## src/rtl/display_pkg.sv

```systemverilog
// Shared definitions for the multiplexed seven-segment scanner:
// active-high segment glyphs (seg[0]=a .. seg[6]=g) and the scan state encoding.
package display_pkg;

    // All segments dark, in the active-high internal form.
    localparam logic [6:0] SEG_BLANK = 7'h00;

    // Hex glyphs, active-high, bit order {g,f,e,d,c,b,a}.
    localparam logic [6:0] GLYPH_0 = 7'h3F;
    localparam logic [6:0] GLYPH_1 = 7'h06;
    localparam logic [6:0] GLYPH_2 = 7'h5B;
    localparam logic [6:0] GLYPH_3 = 7'h4F;
    localparam logic [6:0] GLYPH_4 = 7'h66;
    localparam logic [6:0] GLYPH_5 = 7'h6D;
    localparam logic [6:0] GLYPH_6 = 7'h7D;
    localparam logic [6:0] GLYPH_7 = 7'h07;
    localparam logic [6:0] GLYPH_8 = 7'h7F;
    localparam logic [6:0] GLYPH_9 = 7'h6F;
    localparam logic [6:0] GLYPH_A = 7'h77;
    localparam logic [6:0] GLYPH_B = 7'h7C;  // lower-case b
    localparam logic [6:0] GLYPH_C = 7'h39;
    localparam logic [6:0] GLYPH_D = 7'h5E;  // lower-case d
    localparam logic [6:0] GLYPH_E = 7'h79;
    localparam logic [6:0] GLYPH_F = 7'h71;

    // Scan FSM: BLANK = all anodes off between digits, DRIVE = one digit lit.
    typedef enum logic {
        ST_BLANK = 1'b0,
        ST_DRIVE = 1'b1
    } scan_state_t;

endpackage

```

## src/rtl/seven_seg_decoder.sv

```systemverilog
// Hex nibble to seven-segment pattern, active-high internal form.
// Polarity for the board pins is applied by the instantiating scanner.
module seven_seg_decoder
    import display_pkg::*;
(
    input  logic [3:0] i_hex,
    output logic [6:0] o_seg
);

    // Pure lookup of the glyph for the incoming nibble.
    always_comb begin
        // NOTE: a default assignment ahead of the case keeps this block free of latches.
        o_seg = SEG_BLANK;
        case (i_hex)
            4'h0: o_seg = GLYPH_0;
            4'h1: o_seg = GLYPH_1;
            4'h2: o_seg = GLYPH_2;
            4'h3: o_seg = GLYPH_3;
            4'h4: o_seg = GLYPH_4;
            4'h5: o_seg = GLYPH_5;
            4'h6: o_seg = GLYPH_6;
            4'h7: o_seg = GLYPH_7;
            4'h8: o_seg = GLYPH_8;
            4'h9: o_seg = GLYPH_9;
            4'hA: o_seg = GLYPH_A;
            4'hB: o_seg = GLYPH_B;
            4'hC: o_seg = GLYPH_C;
            4'hD: o_seg = GLYPH_D;
            4'hE: o_seg = GLYPH_E;
            4'hF: o_seg = GLYPH_F;
            default: o_seg = SEG_BLANK;
        endcase
    end

endmodule

```

## src/rtl/seg_scan_display.sv

```systemverilog
// Multiplexed seven-segment scanner for NUM_DIGITS hex digits.
// Each digit is driven for REFRESH_DIV cycles, separated by BLANK_CYCLES of
// all-anodes-off to suppress ghosting. New values land in a shadow register
// and are copied to the active buffer only at the frame boundary, so a frame
// never mixes old and new data. All pins are registered.
// Optional build macro SEG_SCAN_LZ_SUPPRESS_EN enables leading-zero blanking.
module seg_scan_display
    import display_pkg::*;
#(
    parameter int NUM_DIGITS   = 4,
    parameter int REFRESH_DIV  = 100000,
    parameter int BLANK_CYCLES = 2,
    parameter int ACTIVE_LOW   = 1
) (
    input  logic                    clk,
    input  logic                    rst,
    input  logic [4*NUM_DIGITS-1:0] digits_in,
    input  logic [NUM_DIGITS-1:0]   dp_in,
    input  logic [NUM_DIGITS-1:0]   en_in,
    input  logic                    load,
    output logic [6:0]              seg,
    output logic                    dp,
    output logic [NUM_DIGITS-1:0]   an,
    output logic                    frame_done
);

    localparam int IDX_W   = (NUM_DIGITS > 1) ? $clog2(NUM_DIGITS) : 1;
    localparam int CNT_MAX = (REFRESH_DIV > BLANK_CYCLES) ? REFRESH_DIV : BLANK_CYCLES;
    localparam int CNT_W   = (CNT_MAX > 1) ? $clog2(CNT_MAX) : 1;

    localparam logic [IDX_W-1:0] IDX_LAST   = IDX_W'(NUM_DIGITS - 1);
    localparam logic [CNT_W-1:0] DRIVE_LAST = CNT_W'(REFRESH_DIV - 1);
    localparam logic [CNT_W-1:0] BLANK_LAST = CNT_W'((BLANK_CYCLES > 0) ? BLANK_CYCLES - 1 : 0);

    // Pin values for "off". XOR with these converts the active-high internal
    // form to pin polarity, so inversion lives only at the output register.
    localparam logic [6:0]            SEG_OFF = (ACTIVE_LOW != 0) ? 7'h7F : SEG_BLANK;
    localparam logic [NUM_DIGITS-1:0] AN_OFF  = (ACTIVE_LOW != 0) ? {NUM_DIGITS{1'b1}} : '0;
    localparam logic                  DP_OFF  = (ACTIVE_LOW != 0);

    // Scan state.
    scan_state_t               r_state;
    logic [IDX_W-1:0]          r_idx;
    logic [CNT_W-1:0]          r_cnt;

    // Shadow (written by load) and active (displayed) buffers.
    logic [4*NUM_DIGITS-1:0]   r_shadow_dig;
    logic [NUM_DIGITS-1:0]     r_shadow_dp;
    logic [NUM_DIGITS-1:0]     r_shadow_en;
    logic                      r_pending;
    logic [4*NUM_DIGITS-1:0]   r_act_dig;
    logic [NUM_DIGITS-1:0]     r_act_dp;
    logic [NUM_DIGITS-1:0]     r_act_en;

    // Registered pins.
    logic [6:0]                r_seg;
    logic                      r_dp;
    logic [NUM_DIGITS-1:0]     r_an;
    logic                      r_frame_done;

    // Next-state values; outputs are computed from these so pins move on the
    // same edge as the state/index change.
    scan_state_t               w_state_nxt;
    logic [IDX_W-1:0]          w_idx_nxt;
    logic [CNT_W-1:0]          w_cnt_nxt;
    logic                      w_wrap;
    logic [4*NUM_DIGITS-1:0]   w_act_dig_nxt;
    logic [NUM_DIGITS-1:0]     w_act_dp_nxt;
    logic [NUM_DIGITS-1:0]     w_act_en_nxt;
    logic [NUM_DIGITS-1:0]     w_lz_mask;
    logic [NUM_DIGITS-1:0]     w_en_eff;
    logic [3:0]                w_nib;
    logic                      w_dp_sel;
    logic                      w_en_sel;
    logic                      w_show;
    logic [6:0]                w_seg_dec;
    logic [6:0]                w_seg_hi;
    logic                      w_dp_hi;
    logic [NUM_DIGITS-1:0]     w_an_hi;

    // Dwell counting and BLANK/DRIVE sequencing, including the digit-index wrap.
    always_comb begin
        w_state_nxt = r_state;
        w_idx_nxt   = r_idx;
        w_cnt_nxt   = r_cnt + CNT_W'(1);
        w_wrap      = 1'b0;
        case (r_state)
            ST_BLANK: begin
                if (BLANK_CYCLES == 0 || r_cnt == BLANK_LAST) begin
                    w_state_nxt = ST_DRIVE;
                    w_cnt_nxt   = '0;
                end
            end
            ST_DRIVE: begin
                if (r_cnt == DRIVE_LAST) begin
                    w_cnt_nxt   = '0;
                    w_state_nxt = (BLANK_CYCLES == 0) ? ST_DRIVE : ST_BLANK;
                    if (r_idx == IDX_LAST) begin
                        w_idx_nxt = '0;
                        w_wrap    = 1'b1;
                    end else begin
                        w_idx_nxt = r_idx + IDX_W'(1);
                    end
                end
            end
            default: begin
                w_state_nxt = ST_BLANK;
                w_idx_nxt   = '0;
                w_cnt_nxt   = '0;
            end
        endcase
    end

    // The active buffer picks up the pending shadow exactly at the wrap.
    assign w_act_dig_nxt = (w_wrap && r_pending) ? r_shadow_dig : r_act_dig;
    assign w_act_dp_nxt  = (w_wrap && r_pending) ? r_shadow_dp  : r_act_dp;
    assign w_act_en_nxt  = (w_wrap && r_pending) ? r_shadow_en  : r_act_en;

`ifdef SEG_SCAN_LZ_SUPPRESS_EN
    logic w_lz_run;

    // Blank zero digits from the top down until a non-zero nibble or a lit dp; digit 0 always shows.
    always_comb begin
        w_lz_mask = '0;
        w_lz_run  = 1'b1;
        for (int i = NUM_DIGITS - 1; i >= 1; i--) begin
            w_lz_run     = w_lz_run & (w_act_dig_nxt[4*i +: 4] == 4'h0) & ~w_act_dp_nxt[i];
            w_lz_mask[i] = w_lz_run;
        end
    end
`else
    assign w_lz_mask = '0;
`endif

    assign w_en_eff = w_act_en_nxt & ~w_lz_mask;

    // Select nibble, dp and enable of the digit that will be driven next.
    always_comb begin
        w_nib    = 4'h0;
        w_dp_sel = 1'b0;
        w_en_sel = 1'b0;
        for (int i = 0; i < NUM_DIGITS; i++) begin
            if (w_idx_nxt == IDX_W'(i)) begin
                w_nib    = w_act_dig_nxt[4*i +: 4];
                w_dp_sel = w_act_dp_nxt[i];
                w_en_sel = w_en_eff[i];
            end
        end
    end

    seven_seg_decoder u_decoder (
        .i_hex (w_nib),
        .o_seg (w_seg_dec)
    );

    // A blanked digit still uses its slot, but anode, segments and dp stay dark.
    assign w_show   = (w_state_nxt == ST_DRIVE) && w_en_sel;
    assign w_seg_hi = w_show ? w_seg_dec : SEG_BLANK;
    assign w_dp_hi  = w_show & w_dp_sel;
    assign w_an_hi  = w_show ? (NUM_DIGITS'(1) << w_idx_nxt) : '0;

    // Scan FSM, buffers and registered pins; synchronous reset aborts any frame in progress.
    always_ff @(posedge clk) begin
        if (rst) begin
            r_state      <= ST_BLANK;
            r_idx        <= '0;
            r_cnt        <= '0;
            r_shadow_dig <= '0;
            r_shadow_dp  <= '0;
            r_shadow_en  <= '0;
            r_pending    <= 1'b0;
            r_act_dig    <= '0;
            r_act_dp     <= '0;
            r_act_en     <= '0;
            r_seg        <= SEG_OFF;
            r_dp         <= DP_OFF;
            r_an         <= AN_OFF;
            r_frame_done <= 1'b0;
        end else begin
            // NOTE: non-blocking assignments so every register samples the pre-edge values.
            r_state      <= w_state_nxt;
            r_idx        <= w_idx_nxt;
            r_cnt        <= w_cnt_nxt;
            r_act_dig    <= w_act_dig_nxt;
            r_act_dp     <= w_act_dp_nxt;
            r_act_en     <= w_act_en_nxt;
            r_frame_done <= w_wrap;

            if (w_wrap && r_pending) begin
                r_pending <= 1'b0;
            end
            // A load on the boundary edge is written after the transfer, so it waits a frame.
            if (load) begin
                r_shadow_dig <= digits_in;
                r_shadow_dp  <= dp_in;
                r_shadow_en  <= en_in;
                r_pending    <= 1'b1;
            end

            r_seg <= w_seg_hi ^ SEG_OFF;
            r_dp  <= w_dp_hi ^ DP_OFF;
            r_an  <= w_an_hi ^ AN_OFF;
        end
    end

    assign seg        = r_seg;
    assign dp         = r_dp;
    assign an         = r_an;
    assign frame_done = r_frame_done;

endmodule

```

## config.mk

```make
export PLATFORM = ihp-sg13g2
export DESIGN_NAME = seg_scan_display
export DESIGN_NICKNAME = d
export VERILOG_FILES = /design/src/rtl/display_pkg.sv /design/src/rtl/seven_seg_decoder.sv /design/src/rtl/seg_scan_display.sv
export SDC_FILE = /design/constraint.sdc
export NUM_CORES = 1
export LEC_CHECK = 0
export BUFFER_PORTS_ARGS = -buffer_cell sg13g2_buf_1
export CORE_MARGIN = 20
export CORE_UTILIZATION = 30
export CTS_CLUSTER_DIAMETER = 80
export DETAILED_ROUTE_END_ITERATION = 8
export GPL_TIMING_DRIVEN = 1
export HOLD_SLACK_MARGIN = 0.05
export SLEW_MARGIN = 20
export SYNTH_ARGS = -nofsm -noshare
export SYNTH_HDL_FRONTEND = slang
export SYNTH_SLANG_ARGS = --single-unit
```

## constraint.sdc

```tcl
create_clock -name clk -period 4 [get_ports clk]
set_clock_uncertainty 0.15 [all_clocks]
set_input_delay 0.4 -clock clk [delete_from_list [all_inputs] [get_ports clk]]
set_output_delay 0.4 -clock clk [all_outputs]
set_load 0.02 [all_outputs]
```

==> qor.csv <==
stage;metric;value;unit
setup_path;cp.arrival;2.52;ns
logic_synthesis;yosys.area.top_type_share;0.541;
global_route;antenna_found_initial;0;
setup_path;crit_chain;nand4_1 > nor4_2 > nand2_1 > buf_1 > nor3_1 > buf_1 > buf_1 > buf_1 > nand2_1 > a21oi_1;
die;die_h;197;um
setup_path;cp_data_required_time;4.02;ns
timing;slew_headroom;0.798;
global_route;grt.total_usage;0.0476;
clock_tree;cts_sinks;82;
job;cap_violations;0;
setup_path;crit_family;simple AND/OR/NAND/NOR gates;
timing;fin_crit;2.50;ns
logic_synthesis;netlist_area;0.00742;mm2
clock_tree;clk_pin_slew_worst_paths;0.03;ns
clock_tree;cts_resized;0;
logic_synthesis;synth-seq-cells;82;
clock_tree;cts_buffers;17;
global_route;grt_pass1_vias;3408;
timing;hold_violations;0;
drt;via_per_inst;5.54;
drt;finalWirelength;13100;um
die;dieArea;0.0389;mm2
run_status;status;finished, violations left;
die;core-area;0.0237;mm2
power;vdd_drop_max;3520;uV
power;seq_power_share;0.546;
clock_tree;cts_tree;built;
final_layout;fillers;1529;
final_layout;drive_gt1_frac;0.0352;
min_path;hold_class;in -> reg;
drt;drc;0;
drt;firstDrtPassIters;4;
clock_tree;cts_root_buffer;buf_8;
logic_synthesis;syn-instance-count;440;
die;num_rows;40;
run_status;violations;fanout limit;
timing;worstMarginPinSlew;0.506;ns
power;p_int;1.74;mW
logic_synthesis;yosys.area.top_type;dfrbpq_1;
placed_design;hpwl;10400;um
clock_tree;clk_path_buf_depth;2;
drt;num_vias;3299;
logic_synthesis;synth.distinct_cells;33;
placed_design;port_buffers;39;
logic_synthesis;synthTopCellsByArea;dfrbpq_1 54%, nand2_1 8.7%, a21oi_1 7.0%;
global_route;grt_start_max_net_pins;17;
timing;rsz0062_at_grt;no;
timing;setup_tns;0;ns
power;leakagePower;949;nW
global_route;top_usage_layer;Metal2;
setup_path;crit_slowest_cell;nor4_2;
clock_tree;postCtsHoldBufs;0;
final_layout;multi_input_area;0.00311;mm2
placed_design;gp_congestion;0.504;
setup_path;slowest_delay;0.30;ns
die;ioPinCount;40;
timing;finalCritPeriodShare;0.625;
power;clockPowerShare;0.431;
timing;hold_ws;0.127;ns
final_layout;diodes;0;
setup_path;start_kind;flop;
power;combPwrFrac;0.023;
logic_synthesis;seq_area_frac_synth;0.541;
global_route;grt.metal4_usage;0.000228;
die;taps;0;
drt;postRouteAntennaNets;0;
global_route;use_metal3;0.0755;
setup_path;path_common_cell;buf_1;
logic_synthesis;yosysWarnings;1;
final_layout;area_delta_synth_final;22.8;%
final_layout;fin_nets;611;
power;power.switching;312;uW
drt;drt-initial-drc-count;168;
clock_tree;cts_setup_buffers;0;
global_route;grt_util_metal2;0.120;
drt;wire_per_inst;22.0;um
die;start_util;0.313;
power;total_power;2.05;mW
setup_path;critPathBufInv;4;
die;fp.dieW;197;um
setup_path;crit_type;reg -> reg;
setup_path;worstPathMaxFanout;8;
timing;drv_slew;0;
global_route;overflow;0;
timing;finalSetupViolCount;0;
final_layout;regArea;0.00402;mm2
logic_synthesis;syn_avg_cell_area;16.9;um2
global_route;grt_pass1_wl;21200;um
timing;drv_fanout;1;
clock_tree;cts_max_level;4;
power;powerDensity;225;mW/mm2
timing;fmax;400;MHz
power;p_sw_frac;0.152;
clock_tree;insertion_delay;0.30;ns
setup_path;end_kind;flop;
[worst paths after layout]
kind	from	endpoint	cells past startpoint	slack, ns
setup / recovery	r_cnt[0]$_SDFF_PP0_	r_act_dp[2]$_SDFF_PP0_	10	1.50
hold / removal	digits_in[8]	r_shadow_dig[8]$_SDFFE_PP0P_	3	0.13
setup reg to reg	r_cnt[0]$_SDFF_PP0_	r_act_dp[2]$_SDFF_PP0_	10	1.50
hold reg to reg	r_act_dig[7]$_SDFF_PP0_	r_act_dig[7]$_SDFF_PP0_	2	0.15
[layout make-up]
class	instances	share of cell area
inverters	8	0.00478
multi-input cells	321	0.341
tie cells	82	0.0653
repair buffers	72	0.0573
flip-flops and latches	82	0.441
clock inverters	14	0.00836
clock buffers	17	0.0822
[synth_stat cells]
master and instances:
dfrbpq_1 82, a21o_1 1, nor3_1 10, nor2b_1 8
or4_1 1, or3_1 2, mux2_1 16, xor2_1 10
nand2b_1 27, a22oi_1 7, nor2_1 26, tiehi 1
nand4_1 15, nor3_2 1, a221oi_1 2, o21ai_1 8
buf_8 1, buf_1 24, a21oi_1 57, and2_1 5
or2_1 3, xnor2_1 9, mux4_1 1, nor4_1 2
inv_1 8, nand3_1 12, and2_2 1, and4_1 3
buf_4 3, nor4_2 2, nand3b_1 1, nand2_1 89
and3_1 2
[logic make-up (layout without fill, tap and decap cells)]
family | Yosys count | after routing | synth area share
other cells | 1 | 82 | 0.000978
mux | 17 | 17 | 0.0442
xor+xnor | 19 | 19 | 0.0372
simple gates | 210 | 210 | 0.243
flops | 82 | 82 | 0.541
compound gates | 75 | 75 | 0.0953
buf+inv | 36 | 111 | 0.0384
[cell usage in the layout (no fill, tap or decap), types with 8 or more instances in the layout]
cell / instances
xnor2_1: 9
o21ai_1: 8
a21oi_1: 57
nand3_1: 12
nor3_1: 10
nor2_1: 26
nor2b_1: 8
mux2_1: 16
nand4_1: 15
nand2_1: 89
tiehi: 82
xor2_1: 10
inv_1: 22
buf_1: 72
dfrbpq_1: 82
buf_16: 16
nand2b_1: 27
[flip-flops by register name, indices dropped and copies added, names as in the netlist]
register / cells
an: 4
dp: 1
frame_done: 1
r_act_dig: 16
r_act_dp: 4
r_act_en: 4
r_cnt: 17
r_idx: 2
r_pending: 1
r_shadow_dig: 16
r_shadow_dp: 4
r_shadow_en: 4
r_state: 1
seg: 7
[power groups by stage]
stage               Combinational (mW)  Sequential, mW  Clock (mW)
floorplan                       0.0326            1.13           0
detailed placement              0.0461            1.13           0
global placement                0.0449            1.13           0
global route                    0.0541            1.12       0.940
CTS                             0.0463            1.12       0.901
finish                          0.0471            1.12       0.883
[per-layer routing]
layer,wire (um),part of all wire
Metal5,31,0.0024
Metal4,363,0.028
Metal3,5790,0.44
Metal2,6930,0.53
[worst min-delay path, stage by stage]
cell,delay [ns]
buf_1,0.05
nand2_1,0.03
a21oi_1,0.05
[metrics by stage]
step                std cells  setup WS (ns)  utilization  instance area [um2]
floorplan                 521           2.09            -                 8010
global placement          565           1.64        0.349                 8290
detailed placement        565           1.56        0.349                 8290
CTS                       596           1.53        0.384                 9120
global route              596           1.30        0.384                 9120
finish                    596           1.50        0.384                 9120
(Power assumes the default switching activity.)
